## src/rtl/uart_tx.sv

```systemverilog
// uart_tx: serial UART transmitter.
// Frame: start bit (0), 8 data bits LSB first, optional parity bit, STOP_BITS stop bits (1).
// Bytes are accepted over a valid/ready handshake; tx is a registered output that idles high.
// Optional feature macro: UART_TX_PARITY_EN. When defined, a parity bit (even, or odd
// when PARITY_ODD=1) follows the data bits. When undefined, the parity state is absent,
// the frame goes straight from the last data bit to the stop bit(s), and PARITY_ODD is unused.
module uart_tx #(
    parameter int CLKS_PER_BIT = 16,
    parameter int PARITY_ODD   = 0,
    parameter int STOP_BITS    = 1
) (
    input  logic       clk,
    input  logic       rst,
    input  logic [7:0] data_in,
    input  logic       valid_in,
    output logic       ready,
    output logic       tx,
    output logic       busy
);

    // Elaboration-time guards on the legal parameter ranges.
    if (CLKS_PER_BIT < 1 || CLKS_PER_BIT > 65535) begin : g_bad_clks_per_bit
        $error("uart_tx: CLKS_PER_BIT must be in 1..65535");
    end
    if (STOP_BITS != 1 && STOP_BITS != 2) begin : g_bad_stop_bits
        $error("uart_tx: STOP_BITS must be 1 or 2");
    end
    if (PARITY_ODD != 0 && PARITY_ODD != 1) begin : g_bad_parity_odd
        $error("uart_tx: PARITY_ODD must be 0 or 1");
    end

    localparam logic [15:0] BAUD_LAST = 16'(CLKS_PER_BIT - 1);
    localparam logic [2:0]  STOP_LAST = 3'(STOP_BITS - 1);

`ifdef UART_TX_PARITY_EN
    typedef enum logic [2:0] {
        IDLE   = 3'd0,
        START  = 3'd1,
        DATA   = 3'd2,
        PARITY = 3'd3,
        STOP   = 3'd4
    } state_t;
`else
    typedef enum logic [2:0] {
        IDLE   = 3'd0,
        START  = 3'd1,
        DATA   = 3'd2,
        STOP   = 3'd4
    } state_t;
`endif

    state_t      state;
    logic [15:0] baud_cnt;
    logic [2:0]  bit_cnt;     // data bit index in DATA, stop bit index in STOP
    logic [7:0]  shift_reg;
    logic        baud_wrap;
    logic        accept;
`ifdef UART_TX_PARITY_EN
    logic        parity_bit;
`endif

    // Handshake and status are plain decodes of the registered state.
    assign ready     = (state == IDLE);
    assign busy      = (state != IDLE);
    assign accept    = valid_in && ready;
    assign baud_wrap = (baud_cnt == BAUD_LAST);

    // Baud counter: held at 0 while idle, counts 0..CLKS_PER_BIT-1 during a frame.
    always_ff @(posedge clk or posedge rst) begin
        if (rst) begin
            baud_cnt <= '0;
        end else if (state == IDLE || baud_wrap) begin
            baud_cnt <= '0;
        end else begin
            baud_cnt <= baud_cnt + 16'd1;
        end
    end

    // Frame sequencer: state, bit counter, shift register and the registered tx line.
    always_ff @(posedge clk or posedge rst) begin
        if (rst) begin
            state     <= IDLE;
            bit_cnt   <= '0;
            shift_reg <= '0;
            tx        <= 1'b1;
`ifdef UART_TX_PARITY_EN
            parity_bit <= 1'b0;
`endif
        end else begin
            case (state)
                IDLE: begin
                    tx <= 1'b1;
                    if (accept) begin
                        // Start bit goes out on the accepting edge.
                        shift_reg <= data_in;
                        bit_cnt   <= '0;
                        tx        <= 1'b0;
                        state     <= START;
`ifdef UART_TX_PARITY_EN
                        parity_bit <= (^data_in) ^ (PARITY_ODD != 0);
`endif
                    end
                end

                START: begin
                    if (baud_wrap) begin
                        tx        <= shift_reg[0];
                        shift_reg <= shift_reg >> 1;
                        bit_cnt   <= '0;
                        state     <= DATA;
                    end
                end

                DATA: begin
                    if (baud_wrap) begin
                        if (bit_cnt == 3'd7) begin
                            bit_cnt <= '0;
`ifdef UART_TX_PARITY_EN
                            tx    <= parity_bit;
                            state <= PARITY;
`else
                            tx    <= 1'b1;
                            state <= STOP;
`endif
                        end else begin
                            tx        <= shift_reg[0];
                            shift_reg <= shift_reg >> 1;
                            bit_cnt   <= bit_cnt + 3'd1;
                        end
                    end
                end

`ifdef UART_TX_PARITY_EN
                PARITY: begin
                    if (baud_wrap) begin
                        tx      <= 1'b1;
                        bit_cnt <= '0;
                        state   <= STOP;
                    end
                end
`endif

                STOP: begin
                    tx <= 1'b1;
                    if (baud_wrap) begin
                        if (bit_cnt == STOP_LAST) begin
                            bit_cnt <= '0;
                            state   <= IDLE;
                        end else begin
                            bit_cnt <= bit_cnt + 3'd1;
                        end
                    end
                end

                default: begin
                    tx      <= 1'b1;
                    bit_cnt <= '0;
                    state   <= IDLE;
                end
            endcase
        end
    end

endmodule

```

## config.mk

```make
export PLATFORM = ihp-sg13g2
export DESIGN_NAME = uart_tx
export DESIGN_NICKNAME = d
export VERILOG_FILES = /design/src/rtl/uart_tx.sv
export SDC_FILE = /design/constraint.sdc
export NUM_CORES = 1
export LEC_CHECK = 0
export BUFFER_PORTS_ARGS = -buffer_cell sg13g2_buf_1
export CORE_UTILIZATION = 53
export CTS_CLUSTER_SIZE = 5
export DETAILED_ROUTE_END_ITERATION = 10
export PLACE_DENSITY_LB_ADDON = 0.25
export RECOVER_POWER = 25
export SETUP_SLACK_MARGIN = 0.15
export SKIP_CTS_REPAIR_TIMING = 1
export SLEW_MARGIN = 20
export SYNTH_ARGS = -nofsm -noshare
export SYNTH_HDL_FRONTEND = slang
export SYNTH_SLANG_ARGS = --single-unit
```

## constraint.sdc

```tcl
create_clock -name clk -period 1.11 [get_ports clk]
set_input_delay 0.222 -clock clk [delete_from_list [all_inputs] [get_ports clk]]
set_output_delay 0.222 -clock clk [all_outputs]
set_load 0.005 [all_outputs]
```

==> results of run 1 <==
-- through the flow --
stage	util, %	setup TNS, ps	power (mW)	hold slack [ps]	worst slack [ps]
floorplan	-	0	1.52	258	41.3
global placement	62.0	-4.55	1.53	292	-4.55
detailed placement	62.0	-314	1.53	298	-69.5
CTS	65.4	-619	2.16	229	-147
global route	71.0	-1700	2.22	254	-120
finish	71.0	-288	2.15	240	-58.3
-- path summary, 6_finish.rpt --
kind                                   from           to  slack, ps  depth (start not counted)
worst max-delay path            baud_cnt[5]   bit_cnt[0]        -60                          6
worst min-delay path               valid_in     state[0]        240                          3
worst max register to register  baud_cnt[5]   bit_cnt[0]        -60                          6
worst min register to register           tx           tx        310                          2
max in group asynchronous               rst  baud_cnt[1]        500                          3
min in group asynchronous               rst  baud_cnt[5]        310                          2
-- where the power goes --
part | total [mW] | internal [mW] | switching (mW)
Combinational | 0.0267 | 0.00835 | 0.0183
Clock | 0.636 | 0.359 | 0.276
Sequential | 1.49 | 1.49 | 0
-- layout make-up --
| class | count | area (um^2) |
|---|---|---|
| Inverter | 7 | 39.9 |
| Clock inverter | 1 | 5.44 |
| Timing Repair Buffer | 68 | 644 |
| Multi-Input combinational cell | 111 | 1350 |
| Clock buffer | 15 | 174 |
| Fill cell | 248 | 1530 |
| Sequential cell | 31 | 1530 |
-- synth_stat cells (all sizes together) --
cell type | count | area (um^2)
nor2 | 18 | 131
a21oi | 5 | 50.8
nand3 | 9 | 81.6
and3 | 1 | 12.7
xnor2 | 5 | 72.6
nor3 | 7 | 78.0
nand2 | 7 | 50.8
or2 | 1 | 9.07
inv | 7 | 38.1
and2 | 2 | 18.1
a21o | 4 | 50.8
mux2 | 15 | 272
buf | 4 | 39.9
xor2 | 10 | 145
o21ai | 8 | 72.6
nand4 | 4 | 43.5
or4 | 1 | 14.5
nor4 | 4 | 87.1
nor2b | 4 | 36.3
nand3b | 1 | 12.7
and4 | 2 | 30.8
dfrbpq | 31 | 1520
nand2b | 2 | 18.1
a22oi | 1 | 10.8
-- layout by cell type, fill, tap and decap left out, types with 2 or more instances in the layout --
master,instances
sg13g2_buf_1,50
sg13g2_dfrbpq_1,23
sg13g2_buf_2,16
sg13g2_mux2_1,15
sg13g2_nor2_1,12
sg13g2_xor2_1,10
sg13g2_buf_4,10
sg13g2_nand3_1,9
sg13g2_o21ai_1,8
sg13g2_dfrbpq_2,8
sg13g2_inv_1,7
sg13g2_buf_8,7
sg13g2_nor2_2,6
sg13g2_xnor2_1,5
sg13g2_nor2b_1,4
sg13g2_nor4_2,4
sg13g2_nand4_1,4
sg13g2_a21oi_1,4
sg13g2_nor3_2,4
sg13g2_nand2_1,4
sg13g2_a21o_1,4
sg13g2_nor3_1,3
sg13g2_nand2_2,3
sg13g2_nand2b_1,2
sg13g2_and2_1,2
-- tightest hold or removal path, delay by kind of cell --
family,cells,cell delay (ps)
compound gates,1,70
buf+inv,2,120
-- logic make-up (layout without fill, tap and decap cells) --
logic type,Yosys count,in the layout,share of synthesized area [%]
AO/OA/AOI/OAI,18,18,6.39
XOR/XNOR,15,15,7.52
buffers and inverters,11,91,2.69
flip-flops,31,31,52.4
multiplexers,15,15,9.40
AND/OR/NAND/NOR,63,63,21.6
-- routing by layer --
layer   up-vias  track usage [%]  wire, um
Metal5        -                0         0
Metal2      625             16.0      2940
Metal4        0                0        25
Metal3        8             8.53      2020
Metal1      715                -         -
==> reports/results.ini, run 1 <==
[global_route]
overflow = 0
via_count_of_the_first_global_routing_pass = 1351
grt_pass1_wl_mm = 7.86
grt_start_max_net_pins = 9
grtUsageTotal_pct = 5.87
grt_antenna_before_repair = 0

[critical_path]
start_kind = register
cpMaxStageDelayCell = sg13g2_dfrbpq_2
worstPathRequired_ps = 1210
crit_chain = nor4_2 > buf_1 > and4_1 > o21ai_1 > nor3_1 > a21o_1
endpoint_kind = register
crit_path_max_incr_delay_ps = 200
timing.critical_path.fanout_max = 5
timing.critical_path.arrival_ps = 1260
critical_path_class = reg -> reg
timing.critical_path.buf_inv = 1
crit_family = simple AND/OR/NAND/NOR gates

[synthesis]
syn_avg_cell_area_um2 = 18.9
synth_area_um2 = 2900
yosys_warnings = 1
synthesis.nets = 164
ys_ff_latch = 31
synth-seq-area-share_pct = 52.4
postSynthCellCount = 153
synth.lib_cells_used.distinct = 29

[placed_design]
dp_hpwl_mm = 3.55
placedInstanceArea_um2 = 3270
place_inst = 198
io_buffer_count = 13
routabilityCongestion = 0.490

[cts]
clock_tree_from_tritoncts = built
cts_htree_levels = 3
cts_buffers = 9
clkSinkCount = 31
cts.reportedPaths.clkPinSlew_ps = 40
clockRootBuffer = sg13g2_buf_4
worst_skew_pair.late_latency_ps = 220
clk_path_buf_depth = 2

[route]
postRouteWirelength_mm = 4.99
total_drc_errors_in_the_routed_layout = 0
number_of_violations_reported_at_the_end_of_detailed_routing_iteration_0 = 27
drt.antenna.violating_nets = 0
drtPass1Iterations = 4
route.vias.total = 1348
number_of_vias_per_cell_after_detailed_routing = 5.79
avgRoutedWirePerCell_um = 21.4

[floorplanning]
floorplan.tapcells = 0
floorplan.die.height_um = 109
design.die.area_um2 = 11900
core_area_um2 = 5270
horizontal_die_dimension_um = 109
start_util_pct = 54.9
design.portCount = 14
placement_rows = 19

[final_layout]
design.final.nets = 239
finalInstanceArea_um2 = 3740
fraction_of_final_layout_cells_with_drive_strength_greater_than_1_pct = 26.2
diodes = 0
largest_reg_flops = 16
count_of_placed_standard_cells_in_the_final_layout_fillers_left_out = 233
syn_to_final_growth_pct = 29.3

[min_path]
hold_path.class = in -> reg

[sta]
timing.max_slew.rel_slack_pct = 89.0
finalSetupViolations = 9
grt_setup_unrepaired = yes
worstMarginPinSlew_ps = 277
finalWorstPathRequiredPeriod_ps = 1170
max_clock_freq_mhz = 856
fin_crit_sh_pct = 105
fin_ws_ps = -58.3
report.final.slew_viol_count = 0
drv_fanout = 0
finClkSkew_ps = 7.92
hold_violations = 0

[pwr]
leakagePower_nw = 120
power_per_standard_cell_area_nw_per_um2 = 575
ir_drop_uv = 2880

[flow_run]
drv_cap = 0

[run_status]
violations = setup timing
status = complete, but fails checks

Note: power is estimated with default switching activity, not from simulation.
==> run 2: changes to the inputs <==
PLACE_DENSITY_LB_ADDON = 0.15   (was 0.25)
==> run 2 against run 1 <==
  * The run still ends with setup timing unresolved
  * Via count up 2.1%
  * Clock skew fell by 0.67 ps
  * Sequential share of layout area down 1.0 points
  * Final area increased by 2.7%
  * Setup slack better by 40 ps
  * Flip-flop and latch count unchanged
  * Register-to-register slack better by 40 ps
  * Largest power group unchanged
  * First-iteration DRC count grew to 3.5 times the previous value
  * Critical path type unchanged
==> reports/results.ini, run 2 (same netlist as run 1, synthesis figures left out) <==
[run_status]
status = complete, but fails checks
violations = setup timing

[floorplanning]
design.portCount = 14  ; unchanged
placement_rows = 19  ; unchanged
core_area_um2 = 5270  ; unchanged
start_util_pct = 54.9  ; unchanged
floorplan.die.height_um = 109  ; unchanged
horizontal_die_dimension_um = 109  ; unchanged
design.die.area_um2 = 11900  ; unchanged
floorplan.tapcells = 0  ; unchanged

[critical_path]
timing.critical_path.fanout_max = 7  ; +2
critPathLaunch = baud_cnt[11]
worstPathRequired_ps = 1210  ; about the same
timing.critical_path.arrival_ps = 1230  ; -30 ps
endpoint_kind = register
start_kind = register
startpoint_of_the_most_critical_register_to_register_path = baud_cnt[11]
critical_path_class = reg -> reg

[cts]
clockRootBuffer = sg13g2_buf_4
cts_buffers = 9  ; unchanged
clock_tree_from_tritoncts = built
clkSinkCount = 31  ; unchanged
cts_htree_levels = 3  ; unchanged
clk_path_buf_depth = 2  ; unchanged
cts.reportedPaths.clkPinSlew_ps = 40  ; about the same
worst_skew_pair.late_latency_ps = 210  ; about the same

[sta]
timing.hold.ws_ps = 259  ; +19.4 ps
fin_crit_sh_pct = 102  ; -3.6 points
fin_ws_ps = -18.4  ; +39.9 ps
drv_fanout = 0  ; unchanged
finalSetupViolations = 13  ; +4
timing.max_slew.rel_slack_pct = 91.0  ; +2.0 points
finalSetupTns_ps = -107  ; +182 ps
hold_violations = 0  ; unchanged
finalWorstPathRequiredPeriod_ps = 1130  ; -39.9 ps
grt_setup_unrepaired = yes
worstMarginPinSlew_ps = 226  ; -51.0 ps
report.final.slew_viol_count = 0  ; unchanged
finClkSkew_ps = 7.25  ; -0.669 ps
max_clock_freq_mhz = 886  ; +3.5%

[final_layout]
seqCellArea_um2 = 1530  ; +0.12%
layout_commonest_cell = sg13g2_buf_1
fraction_of_final_layout_cells_with_drive_strength_greater_than_1_pct = 25.5  ; -0.66 points
multi_input_comb_area_um2 = 1360  ; +0.67%
design.final.nets = 245  ; +2.5%
fillCellCount = 225  ; -9.3%
most-common-layout-cells = sg13g2_buf_1 (60), sg13g2_dfrbpq_1 (22), sg13g2_mux2_1 (15), sg13g2_nor2_2 (11), sg13g2_buf_8 (11)
largest_reg_flops = 16  ; unchanged
count_of_placed_standard_cells_in_the_final_layout_fillers_left_out = 239  ; +2.6%
diodes = 0  ; unchanged
syn_to_final_growth_pct = 32.7

[min_path]
hold_path.class = in -> reg
worstHoldStart = valid_in

[global_route]
grtUsageTotal_pct = 5.85  ; -0.026 points
grt_pass1_wl_mm = 7.85  ; about the same
overflow = 0  ; unchanged
via_count_of_the_first_global_routing_pass = 1355  ; +0.30%
grt_antenna_before_repair = 0  ; unchanged
grt_start_max_net_pins = 9  ; unchanged

[route]
drt.antenna.violating_nets = 0  ; unchanged
postRouteWirelength_mm = 5.06  ; +1.4%
total_drc_errors_in_the_routed_layout = 0  ; unchanged
avgRoutedWirePerCell_um = 21.2  ; -1.1%
route.vias.total = 1376  ; +2.1%
number_of_vias_per_cell_after_detailed_routing = 5.76  ; -0.49%
drtPass1Iterations = 4  ; unchanged
number_of_violations_reported_at_the_end_of_detailed_routing_iteration_0 = 94  ; +250%

[pwr]
ir_drop_uv = 4970  ; +72%
p_seq_share_pct = 69.6  ; +0.4 points
leakagePower_nw = 120  ; -0.16%
power.switching_fraction_pct = 13.2  ; -0.44 points
p_switching_mw = 0.284  ; -3.6%
power.share.clock_pct = 29.1  ; -0.4 points
cellInternalPower_mw = 1.86  ; about the same
power_per_standard_cell_area_nw_per_um2 = 558  ; -3.0%
pwr-share-comb_pct = 1.3  ; about the same

[placed_design]
dp_hpwl_mm = 3.57  ; +0.61%
io_buffer_count = 13  ; unchanged
routabilityCongestion = 0.501  ; +2.3%
place_inst = 203  ; +2.5%

[flow_run]
drv_cap = 0  ; unchanged

[run 2: cell count changes in the layout (fill, tap and decap cells not counted), sizes merged]
cell,before,now
buf,83,89
[run 2: power groups by stage]
stage,clock network (mW),logic (mW),registers [mW]
6_report,0.625,0.0282,1.49
5_1_grt,0.706,0.0321,1.49
4_1_cts,0.643,0.0289,1.49
3_5_place_dp,0,0.0288,1.51
3_3_place_gp,0,0.0275,1.51
2_1_floorplan,0,0.0119,1.51
[run 2: final timing paths]
kind,endpoint,slack [ps],cells past startpoint
min reg2reg,tx,300,2
min in group asynchronous,baud_cnt[12],340,2
max reg2reg,state[2],-20,6
max in group asynchronous,shift_reg[6],480,3
min,state[0],260,3
max,state[2],-20,6
[run 2: cell type report]
type                            instances  area share, %
Timing Repair Buffer                   74           19.1
Sequential cell                        31           39.9
Inverter                                7           1.04
Clock inverter                          1          0.142
Clock buffer                           15           4.53
Multi-Input combinational cell        111           35.3
[run 2: stage by stage]
step	util (%)	area, um^2	total power [mW]	worst slack [ps]
after floorplan	-	2930	1.52	41.3
after global placement	62.5	3290	1.53	-11.4
after detailed placement	62.5	3290	1.54	-50.1
after CTS	65.9	3470	2.16	-85.5
after global routing	72.9	3840	2.23	-135
final	72.9	3840	2.14	-18.4
[run 2: per-layer routing]
metal	wire, um	part of all wire, %	track usage, %
Metal5	0	0	0
Metal4	263	5.2	0
Metal3	1930	38	8.29
Metal2	2870	57	16.2
[run 2: worst max-delay path, stage by stage (launching register included)]
cell and delay [ps]:
sg13g2_dfrbpq_2 190, sg13g2_nor4_2 170, sg13g2_nand4_1 200, sg13g2_buf_2 160, sg13g2_or4_1 180, sg13g2_a21oi_2 70, sg13g2_nor2_1 40
